<file path="src/rtl/simple_cpu_sequencer.sv">
// simple_cpu_sequencer
// Multi-cycle FETCH/DECODE/EXEC/WB controller for the SimpleCPU datapath.
// Fetches 16-bit instructions over a req/ready handshake into an instruction
// register feeding the decoder, gates the decoder write-enable into a single
// writeback cycle, advances the PC and counts retired instructions.
//
// Ports:
//   clk, rst_n        - rising-edge clock, asynchronous active-low reset
//   start             - launch from PC 0 (honoured only in IDLE or HALT)
//   imem_req/addr     - fetch request and address (addr == pc)
//   imem_ready/rdata  - fetch response, same-cycle handshake
//   ins               - instruction register to the decoder
//   dec_we            - decoder register-write-enable for ins
//   rf_we             - register-file write strobe (WB only)
//   busy, halted      - status flags
//   pc                - current instruction address, wraps modulo 2^PC_W
//   retired           - saturating retired-instruction count
module simple_cpu_sequencer #(
    parameter int unsigned PC_W = 8
) (
    input  logic            clk,
    input  logic            rst_n,
    input  logic            start,
    output logic            imem_req,
    output logic [PC_W-1:0] imem_addr,
    input  logic            imem_ready,
    input  logic [15:0]     imem_rdata,
    output logic [15:0]     ins,
    input  logic            dec_we,
    output logic            rf_we,
    output logic            busy,
    output logic            halted,
    output logic [PC_W-1:0] pc,
    output logic [15:0]     retired
);

    typedef enum logic [2:0] {
        S_IDLE,
        S_FETCH,
        S_DECODE,
        S_EXEC,
        S_WB,
        S_HALT
    } state_t;

    state_t          r_state;
    state_t          w_next;
    logic [PC_W-1:0] r_pc;
    logic [15:0]     r_ins;
    logic [15:0]     r_retired;
    logic            w_is_halt;

    assign w_is_halt = (r_ins[15:9] == 7'h7F);

    always_ff @(posedge clk or negedge rst_n) begin
        if (!rst_n) begin
            r_state <= S_IDLE;
        end else begin
            r_state <= w_next;
        end
    end

    always_comb begin
        w_next   = r_state;
        imem_req = 1'b0;
        busy     = 1'b0;
        halted   = 1'b0;
        rf_we    = 1'b0;
        case (r_state)
            S_IDLE: begin
                if (start) w_next = S_FETCH;
            end
            S_FETCH: begin
                imem_req = 1'b1;
                busy     = 1'b1;
                if (imem_ready) w_next = S_DECODE;
            end
            S_DECODE: begin
                busy   = 1'b1;
                w_next = w_is_halt ? S_HALT : S_EXEC;
            end
            S_EXEC: begin
                busy   = 1'b1;
                w_next = S_WB;
            end
            S_WB: begin
                busy   = 1'b1;
                // Decoded from state so an async reset drops the strobe at once.
                rf_we  = dec_we;
                w_next = S_FETCH;
            end
            S_HALT: begin
                halted = 1'b1;
                if (start) w_next = S_FETCH;
            end
            default: w_next = S_IDLE;
        endcase
    end

    always_ff @(posedge clk or negedge rst_n) begin
        if (!rst_n) begin
            r_pc      <= '0;
            r_ins     <= '0;
            r_retired <= '0;
        end else begin
            case (r_state)
                S_IDLE, S_HALT: begin
                    if (start) begin
                        r_pc      <= '0;
                        r_retired <= '0;
                    end
                end
                S_FETCH: begin
                    if (imem_ready) r_ins <= imem_rdata;
                end
                S_WB: begin
                    r_pc <= r_pc + PC_W'(1);
                    if (r_retired != '1) r_retired <= r_retired + 16'd1;
                end
                default: ;
            endcase
        end
    end

    assign imem_addr = r_pc;
    assign pc        = r_pc;
    assign ins       = r_ins;
    assign retired   = r_retired;

endmodule

</file>
<file path="config.mk">
export PLATFORM = asap7
export DESIGN_NAME = simple_cpu_sequencer
export DESIGN_NICKNAME = d
export VERILOG_FILES = /design/src/rtl/simple_cpu_sequencer.sv
export SDC_FILE = /design/constraint.sdc
export NUM_CORES = 1
export LEC_CHECK = 0
export BUFFER_PORTS_ARGS = -buffer_cell BUFx2_ASAP7_75t_R
export CORE_ASPECT_RATIO = 1.5
export CORE_MARGIN = 2.5
export CORE_UTILIZATION = 58
export CORNER = WC
export CTS_CLUSTER_SIZE = 25
export DETAILED_ROUTE_END_ITERATION = 10
export GPL_TIMING_DRIVEN = 0
export HOLD_SLACK_MARGIN = 15.0
export MAX_ROUTING_LAYER = M5
export PLACE_DENSITY = 0.87
export SLEW_MARGIN = 20
export SYNTH_ARGS = -nofsm -noshare
export SYNTH_HDL_FRONTEND = slang
export SYNTH_SLANG_ARGS = --single-unit
</file>
<file path="constraint.sdc">
# times in ps, capacitances in fF
create_clock -name clk -period 1005 [get_ports clk]
set_input_delay 0 -clock clk [delete_from_list [all_inputs] [get_ports clk]]
set_output_delay 0 -clock clk [all_outputs]
set_load 1 [all_outputs]
</file>
* Word-level counts from Yosys, hierarchy flattened
Index checks and enable logic that the tools add are counted.
** Cells by class
- Add/sub/neg operators :: 2
- Multiply operators :: 0
- Div/mod/pow operators :: 0
- Magnitude comparators :: 0
- Eq/ne operators :: 10
- Shifts and indexed selects :: 0
- Mux-type cells :: 13
- Bitwise operators :: 0
- Reductions and logical operators :: 8
** Operators by type and width (number)
- $mux 16 :: 2
- $pmux 16 s2 :: 1
- $add 16x1->16 const B :: 1
- $ne 16x16->1 const B :: 1
- $pmux 8 s2 :: 1
- $pmux 3 s5 :: 1
- $mux 3 :: 3
- $add 8x1->8 const B :: 1
- $mux 8 :: 1
- $eq 7x7->1 const B :: 1
- $eq 3x2->1 const B :: 2
- $eq 3x3->1 const B :: 2
- $reduce_and 2->1 :: 3
- $mux 1 :: 4
- $ne 2x2->1 const B :: 2
- $reduce_or 4->1 :: 1
- $eq 3x1->1 const B :: 1
- $logic_not 3->1 :: 1
- $reduce_and 3->1 :: 1
- $ne 2x1->1 const B :: 1
- $reduce_bool 2->1 :: 1
- $reduce_or 2->1 :: 1
** Storage, ports and cells
- Register bits :: 43
- Latch bits :: 0
- Memory bits (writable) :: 0
- Bits in read-only memories :: 0
- Output and inout port bits :: 52
- Logic and storage cells :: 37
- Memories kept :: 0

* Depth between registers and ports, before layout
Gate-level depths: netlist of the first run.
- Word-level depth :: 4
- Mapped depth :: 7
- Depth with buffers taken out :: 5

* Least setup slack after synthesis of the first run
OpenSTA, ideal clock, no wires.
- Path type :: register to register
- Start :: register r_retired[3] (netlist: retired[3])
- End :: register r_retired[15] (netlist: retired[15])
- Library setup time :: 38.8 ps
- Arrival :: 455.5 ps
- Required time :: 966.2 ps
- Slack :: 510.7 ps
- Stages on the path, launching flop included :: 7
- Period minus slack after synthesis :: 494.3 ps
- Cell sequence :: DFFASRHQNx1 OR5x2 OR5x1 BUFx6f OR4x1 OR3x1 OAI21x1
** On the way
- Longest elaborated chain between the ends :: 3
** Ends and longest elaborated chain
- from (decl) :: RTL line 50 : logic [15:0] r_retired;
- from (signal assigned) :: RTL line 118 : if (r_retired != '1) r_retired <= r_retired + 16'd1;
- $add 16x1->16 or $ne 16x16->1 (tied branches) :: RTL line 118
- $mux 16 or $ne 2x2->1 (tied branches)
- $pmux 16 s2 or $reduce_and 3->1 (tied branches)
Parallel ways exist; a longest one is shown, timed or not. The select of a mux whose other input is x is not followed.
A chain may end at the register's enable or synchronous reset.

* Worst setup path in the final report of the first run
- Start :: register r_retired[3] (netlist: retired[3])
- End :: register r_retired[10] (netlist: retired[10])
The elaborated chain is that of the path after synthesis.

==> impl_metrics.env, run 1 <==
export IMPL_status="completed"
export IMPL_yosysSeqAreaShare_pct=47.0
export IMPL_startpoint_type="register"
export IMPL_drt_pre_antenna_iters=4
export IMPL_via_count=3432
export IMPL_cp_required_ps=1060
export IMPL_die_area_um2=164
export IMPL_cap_violations=0
export IMPL_num_fill_cells=239
export IMPL_hold_buffers=65
export IMPL_postCtsSetupBuffers=0
export IMPL_m4_usage_pct=4.63
export IMPL_areaGrowthSynthToFinish_pct=44.4
export IMPL_wl_um=1120
export IMPL_fmax_mhz=1860
export IMPL_final_util_pct=87.1
export IMPL_place_gp_congestion=0.591
export IMPL_grt_pass1_vias=3052
export IMPL_p_leak_uw=0.551
export IMPL_die_x_um=11.3
export IMPL_post_drt_via_cell_ratio=6.52
export IMPL_synth_top_cells_by_count="INVx1, DFFASRHQNx1, AO21x1"
export IMPL_hpwl_um=674
export IMPL_worst_ep_arrival_time_ps=594
export IMPL_grt_usage_pct=9.57
export IMPL_endpoint_kind="register"
export IMPL_clk_latency_ps=85
export IMPL_switchingPower_uw=71.6
export IMPL_netlist_area_leader_share_pct=47.0
export IMPL_grt_max_degree=44
export IMPL_hold_path_class="in -> async"
export IMPL_grt_ovfl_total=0
export IMPL_cts_sinks=43
export IMPL_htree_levels=2
export IMPL_p_clk_share_pct=13.0
export IMPL_cts_tree="built"
export IMPL_max_slew_worst_pin_slew_ps=126
export IMPL_critPathMaxFanout=10
export IMPL_core_area_um2=57.5
export IMPL_row_count=34
export IMPL_slew_viol_final=0
export IMPL_ant_nets=0
export IMPL_synthArstFlopShare_pct=100
export IMPL_finalCritPeriodShare_pct=53.6
export IMPL_use_m2_pct=12.8
export IMPL_clk_pin_slew_ps=64
export IMPL_busiest_layer="M3"
export IMPL_drive_above_1_share_pct=44.8
export IMPL_start_util_pct=60.3
export IMPL_fp_dieH_um=14.5
export IMPL_cts_buffers=5
export IMPL_fin_cells=526
export IMPL_layout_setup_ws_ps=467
export IMPL_dpl_cell_count=443
export IMPL_yosysMostFrequentCell="INVx1"
export IMPL_relSlewSlack_pct=60.5
export IMPL_wl_per_cell_um=2.13
export IMPL_internal_power_uw=105
export IMPL_ys_flop_type="DFFASRHQNx1"
export IMPL_io_pins=73
export IMPL_avgSynthCellArea_um2=0.133
export IMPL_crit_type="reg -> reg"
export IMPL_grt_pass1_wl_um=1540
export IMPL_yosysUniqueCellTypes=30
export IMPL_clock_path_buffers=2
export IMPL_power_per_cell_area_mw_per_mm2=3530
export IMPL_synth_top_area_cell="DFFASRHQNx1"
export IMPL_drtIter0Drc=109
export IMPL_seq_power_share_pct=32.6
export IMPL_postSynthRegisterBits=43
export IMPL_yosysWarnings=1
export IMPL_dpl_worst_slack_ps=486
export IMPL_use_m3_pct=16.0
export IMPL_combPwrFrac_pct=54.4
export IMPL_num_antenna_cells=0
export IMPL_fin_nets=478
export IMPL_drc=0
export IMPL_synth_area_leaders="DFFASRHQNx1, AO21x1, INVx1"
export IMPL_clock_skew_ps=10.7
export IMPL_fin_crit_ps=538
export IMPL_io_buffers=72
export IMPL_rsz0062_at_grt="false"
export IMPL_hold_violations=0
export IMPL_netlist_area_um2=34.7
export IMPL_finalSetupTns_ps=0
export IMPL_setup_viol=0
export IMPL_switching_share_pct=40.5
export IMPL_postSynthCellCount=261
export IMPL_clockRootBuffer="BUFx2"
export IMPL_peakVddDrop_mv=1.14
logic make-up (layout without fill, tap and decap cells):
| logic type | Yosys count | after routing | share of synthesized area [%] |
|---|---|---|---|
| AO/OA/AOI/OAI | 71 | 71 | 20.3 |
| XOR/XNOR | 2 | 2 | 0.924 |
| buffers and inverters | 67 | 222 | 10.8 |
| flip-flops | 43 | 43 | 47.0 |
| other | 1 | 43 | 0.126 |
| AND/OR/NAND/NOR | 77 | 77 | 20.8 |
registers in the layout (all words and copies together) (netlist names):
signal     flops
r_state        3
retired       16
ins           16
imem_addr      8
per-stage QoR:
stage	instance area [um2]	total power (uW)	hold slack, ps
after floorplan	36.5	112	-28.2
after global placement	43.8	135	36.2
after detailed placement	43.8	136	36.6
after CTS	49.4	170	17.5
after global routing	50.1	182	21.0
final	50.1	177	14.8
final timing paths:
kind	startpoint	to	slack (ps)	depth (start not counted)
max	retired[3]	retired[10]	467	7
min	rst_n	retired[13]	15	6
max reg2reg	retired[3]	retired[10]	467	7
min reg2reg	retired[15]	retired[15]	86	1
max in group asynchronous	rst_n	retired[10]	926	6
min in group clk	start	r_state[2]	25	6
placed cells by master (no fill, tap or decap), types with 2 or more instances in the layout:
cell type and count:
NAND2x1 6, BUFx3 2, AO32x1 2, TIEHIx1 43
AND2x2 6, NOR2x1 22, OR3x1 12, OA21x2 10
XNOR2x2 2, BUFx2 170, DFFASRHQNx1 43, AND3x1 8
AOI21x1 5, INVx1 45, BUFx6f 2, BUFx8 3
OAI21x1 9, OR4x2 3, AND4x1 3, AO21x1 40
AND5x1 2, OA211x2 2, AO22x1 2, OR2x2 3
OR4x1 8
worst max-delay path, stage by stage, from the launching register on:
cell	delay (ps)
DFFASRHQNx1	125
OR5x2	110
OR5x1	83
BUFx6f	39
OAI21x1	38
BUFx8	53
AO21x1	27
OA21x2	32
area by class of cell:
type,count,area [um2],area share [%]
Sequential cell,43,16.3,32.5
Multi-Input combinational cell,150,14.6,29.1
Timing Repair Buffer,147,10.8,21.6
Tap cell,68,1.98,3.96
Inverter,45,1.97,3.93
Tie cell,43,1.88,3.75
Buffer,22,1.79,3.58
Clock buffer,8,0.787,1.57
metal layers:
| metal | wire length [um] | part of all wire, % |
|---|---|---|
| M2 | 296 | 26 |
| M3 | 606 | 54 |
| M4 | 170 | 15 |
| M5 | 44 | 3.9 |
| M6 | 0 | 0 |
| M7 | 0 | 0 |
power by group through the flow:
stage          registers, uW  logic, uW  clock network, uW
2_1_floorplan           55.5       56.8                  0
3_3_place_gp            57.1       77.6                  0
3_5_place_dp            57.4       78.9                  0
4_1_cts                 56.4       91.2               22.3
5_1_grt                 58.0        100               23.8
6_report                57.7       96.3               23.0
Power figures use the tool's default switching activity.
==> run 2, diff against run 1 <==
Settings changed: CORE_UTILIZATION 58 to 54, PLACE_DENSITY 0.87 to 0.82.
Clock period 1005 ps to 547 ps, I/O delays scaled along.
==> run 2 against run 1 <==
Compared with the run above: critical path type unchanged; sequential share of layout area is essentially flat; final area up 0.15%; global-route usage down 0.67 points; non-clock buffer count up 1; critical path depth did not move; sequential cell count unchanged.
==> impl_metrics.env, run 2 (synthesis results as in run 1) <==
export IMPL_areaGrowthSynthToFinish_pct=44.6
export IMPL_num_antenna_cells=0
export IMPL_fp_dieH_um=14.8
export IMPL_drtIter0Drc=93
export IMPL_grt_pass1_wl_um=1510
export IMPL_m4_usage_pct=4.22
export IMPL_cts_sinks=43
export IMPL_finalCritPeriodShare_pct=97.0
export IMPL_drc=0
export IMPL_place_gp_congestion=0.586
export IMPL_wl_per_cell_um=1.88
export IMPL_hpwl_um=661
export IMPL_busiest_layer="M3"
export IMPL_post_drt_via_cell_ratio=6.05
export IMPL_critPathMaxFanout=10
export IMPL_setup_viol=0
export IMPL_use_m2_pct=11.7
export IMPL_power_per_cell_area_mw_per_mm2=6280
export IMPL_ant_nets=0
export IMPL_drt_pre_antenna_iters=4
export IMPL_rsz0062_at_grt="false"
export IMPL_startpoint_type="register"
export IMPL_status="completed"
export IMPL_hold_path_class="in -> reg"
export IMPL_worst_ep_arrival_time_ps=584
export IMPL_mostFrequentLayoutCells="BUFx2, INVx1, DFFASRHQNx1, TIEHIx1, AO21x1"
export IMPL_final_area_um2=50.2
export IMPL_cts_buffers=5
export IMPL_fmax_mhz=1880
export IMPL_start_util_pct=56.7
export IMPL_row_count=35
export IMPL_endpoint_kind="register"
export IMPL_finalSetupTns_ps=0
export IMPL_drive_above_1_share_pct=44.9
export IMPL_hold_violations=0
export IMPL_die_x_um=11.5
export IMPL_relSlewSlack_pct=63.4
export IMPL_die_area_um2=171
export IMPL_htree_levels=2
export IMPL_grt_usage_pct=8.90
export IMPL_core_area_um2=61.2
export IMPL_cap_violations=0
export IMPL_slew_viol_final=0
export IMPL_peakVddDrop_mv=2.41
export IMPL_io_buffers=72
export IMPL_dpl_cell_area_um2=43.8
export IMPL_cts_tree="built"
export IMPL_grt_ovfl_total=0
export IMPL_fin_crit_ps=531
export IMPL_wl_um=997
export IMPL_fin_nets=479
export IMPL_via_count=3202
export IMPL_clock_path_buffers=2
export IMPL_final_common_cell="BUFx2"
export IMPL_max_slew_worst_pin_slew_ps=117
export IMPL_clk_pin_slew_ps=64
export IMPL_clock_skew_ps=10.6
export IMPL_cp_required_ps=601
export IMPL_clk_latency_ps=83
export IMPL_use_m3_pct=15.3
export IMPL_clockRootBuffer="BUFx2"
export IMPL_p_leak_uw=0.553
export IMPL_grt_pass1_vias=2996
export IMPL_power_total_uw=315
export IMPL_io_pins=73
export IMPL_crit_type="reg -> reg"
export IMPL_grt_max_degree=44
## run 2: layout make-up
cell class	instances	area (um2)
Clock inverter	1	0.0875
Tap cell	70	2.04
Buffer	22	1.79
Clock buffer	7	0.642
Multi-Input combinational cell	150	14.6
Fill cell	299	11.1
Inverter	45	1.97
Tie cell	43	1.88
Sequential cell	43	16.3
Timing Repair Buffer	148	10.9
## run 2: worst max-delay path, stage by stage, from the launching register on
cell and delay, ps:
DFFASRHQNx1 121, OR5x2 105, OR5x1 83, BUFx6f 39, OAI21x1 37, BUFx8 53
AO21x1 28, OA21x2 33
## run 2: path summary, 6_finish.rpt
kind,startpoint,endpoint,slack [ps],cells past startpoint
worst max-delay path,retired[2],retired[10],16,7
worst min-delay path,imem_rdata[2],ins[2],21,5
worst max register to register,retired[2],retired[10],16,7
worst min register to register,retired[15],retired[15],88,1
max in group asynchronous,rst_n,imem_addr[5],472,6
min in group asynchronous,rst_n,retired[13],25,6
## run 2: layer usage
layer | wire length (um) | part of all wire [%]
M3 | 522 | 52
M2 | 286 | 29
M6 | 0 | 0
M4 | 147 | 15
M5 | 41 | 4.1
M7 | 0 | 0
## run 2: power by group
group | leakage, uW | internal (uW) | switching, uW
registers | 0.0880 | 84.4 | 19.7
clock network | 0.0113 | 15.5 | 24.0
logic | 0.454 | 89.6 | 81.5
## run 2: stage by stage
stage | hold slack (ps) | setup slack (ps) | instances | util (%)
final | 20.9 | 16.4 | 529 | 82.0
after global routing | 15.5 | 0.526 | 529 | 82.0
after CTS | 15.1 | 13.0 | 525 | 81.5
after detailed placement | 36.6 | 29.8 | 445 | 71.6
after global placement | 36.2 | 31.4 | 445 | 71.6
after floorplan | -28.2 | 52.7 | 303 | -
## run 2: what timing repair did
action | CTS | global route
setup buffers | 0 | 3
hold buffers | 72 | 1
endpoints found under the hold margin | 62 | 1
endpoints found under the setup margin | 0 | 1
==> run 3, diff against run 2 <==
Settings changed: BUFFER_PORTS_ARGS -buffer_cell BUFx2_ASAP7_75t_R to default, CORE_UTILIZATION 54 to 51, DONT_BUFFER_PORTS from default to 1, PLACE_DENSITY 0.82 to 0.69.
==> run 3 against run 2 <==
Compared with the run above: first-iteration DRC count is 26% lower; wire length is 8.8% lower; fmax grew 0.88%; critical path depth stayed put; worst hold slack worse by 2.6 ps; total power is 9.5% lower; global-route usage shrank 0.76 points; clock power is 23% lower; non-clock buffer count shrank 64; combinational power shrank 12%.
==> impl_metrics.env, run 3 (synthesis results as in run 1) <==
export IMPL_relSlewSlack_pct=65.4
export IMPL_hpwl_um=622
export IMPL_p_leak_uw=0.446
export IMPL_cap_violations=0
export IMPL_core_area_um2=65.1
export IMPL_clk_latency_ps=81
export IMPL_grt_pass1_wl_um=1440
export IMPL_fin_crit_ps=526
export IMPL_slew_viol_final=0
export IMPL_critPathSlowestCell="DFFASRHQNx1"
export IMPL_row_count=36
export IMPL_peakVddDrop_mv=1.70
export IMPL_place_gp_congestion=0.595
export IMPL_max_slew_worst_pin_slew_ps=111
export IMPL_fmax_mhz=1900
export IMPL_drc=0
export IMPL_via_count=2788
export IMPL_clock_path_buffers=2
export IMPL_r2r_setup_slack_ps=21
export IMPL_hold_violations=0
export IMPL_dpl_cell_count=375
export IMPL_htree_levels=2
export IMPL_worst_ep_arrival_time_ps=581
export IMPL_clock_skew_ps=8.21
export IMPL_mostFrequentLayoutCells="BUFx2, INVx1, DFFASRHQNx1, TIEHIx1, AO21x1"
export IMPL_clk_pin_slew_ps=58
export IMPL_fin_cells=465
export IMPL_grt_ovfl_total=0
export IMPL_num_antenna_cells=0
export IMPL_drt_pre_antenna_iters=4
export IMPL_crit_chain="OR5x2 > OR5x1 > BUFx6f > OAI21x1 > BUFx8 > AO21x1 > OA21x2"
export IMPL_wl_per_cell_um=1.95
export IMPL_post_drt_via_cell_ratio=6.00
export IMPL_finalCritPeriodShare_pct=96.1
export IMPL_hold_path_class="in -> reg"
export IMPL_grt_pass1_vias=2802
export IMPL_hold_path_depth=5
export IMPL_endpoint_kind="register"
export IMPL_critical_path_max_stage_delay_ps=121
export IMPL_start_util_pct=53.3
export IMPL_ant_nets=0
export IMPL_areaGrowthSynthToFinish_pct=30.7
export IMPL_critPathMaxFanout=10
export IMPL_hp_start="imem_rdata[0]"
export IMPL_cp_required_ps=602
export IMPL_io_pins=73
export IMPL_die_area_um2=177
export IMPL_cts_tree="built"
export IMPL_rr_worst_depth=7
export IMPL_die_x_um=11.7
export IMPL_grt_usage_pct=8.14
export IMPL_grt_max_degree=44
export IMPL_io_buffers=0
export IMPL_postCtsSetupBuffers=0
export IMPL_fin_nets=415
export IMPL_final_common_cell="BUFx2"
export IMPL_dpl_cell_area_um2=38.6
export IMPL_rsz0062_at_grt="false"
export IMPL_hold_path_endpoint="ins[0]"
export IMPL_startpoint_type="register"
export IMPL_final_area_um2=45.3
export IMPL_crit_type="reg -> reg"
export IMPL_cts_buffers=5
export IMPL_power_per_cell_area_mw_per_mm2=6300
export IMPL_drive_above_1_share_pct=35.6
export IMPL_reg2reg_to="retired[10]"
export IMPL_setup_viol=0
export IMPL_reg2reg_from="retired[3]"
export IMPL_fp_dieH_um=15.1
export IMPL_wl_um=909
export IMPL_hold_buffers=83
export IMPL_clockRootBuffer="BUFx2"
export IMPL_drtIter0Drc=69
export IMPL_cts_sinks=43
export IMPL_finalSetupTns_ps=0
export IMPL_status="completed"
export IMPL_final_util_pct=69.7
-- run 3: changes by cell type in the layout (fill, tap and decap cells not counted), sizes merged --
cell	delta
BUF	-65
INV	-1
-- run 3: per-layer routing --
metal / vias up / track usage [%] / part of all wire (%) / wire (um)
M1: 1076 / - / - / -
M2: 1494 / 10.9 / 31 / 280
M3: 177 / 13.0 / 49 / 443
M4: 41 / 4.67 / 16 / 142
M5: 0 / 1.96 / 4.6 / 42
M6: 0 / - / 0 / 0
M7: - / - / 0 / 0
-- run 3: final cells by class --
class                   instances  area, um2
well taps                      72       2.10
clock buffers                   6      0.437
plain buffers                  22       1.79
fillers                       369       19.7
flip-flops and latches         43       16.3
multi-input cells             150       14.6
tie cells                      43       1.88
inverters                      45       1.97
repair buffers                 84       6.27
-- run 3: worst max path at each step --
stage	start	endpoint	slack, ps	cells after the start
2_1_floorplan	retired[3]	retired[15]	53	6
3_3_place_gp	retired[3]	retired[13]	29	7
3_5_place_dp	retired[3]	retired[13]	30	7
4_1_cts	retired[1]	retired[13]	22	7
5_1_grt	retired[1]	retired[13]	8	7
6_report	retired[3]	retired[10]	21	7
-- run 3: through the flow --
stage	power [uW]	setup slack [ps]	hold WS, ps
finish	286	21.1	18.3
floorplan	206	52.7	-28.2
global placement	222	29.3	-26.5
global route	298	7.81	15.4
CTS	284	21.9	15.0
detailed placement	223	29.8	-26.3
-- run 3: power by group --
group / internal [uW] / switching, uW
logic: 76.6 / 73.9
clock network: 8.74 / 21.8
registers: 84.4 / 19.6
total: 170 / 115
-- run 3: critical path, delay by kind of cell, from the launching register on --
family,cells,cell delay [ps]
AOI/OAI and AO/OA,3,93
buffers and inverters,2,91
and+or+nand+nor,2,193
DFF,1,121
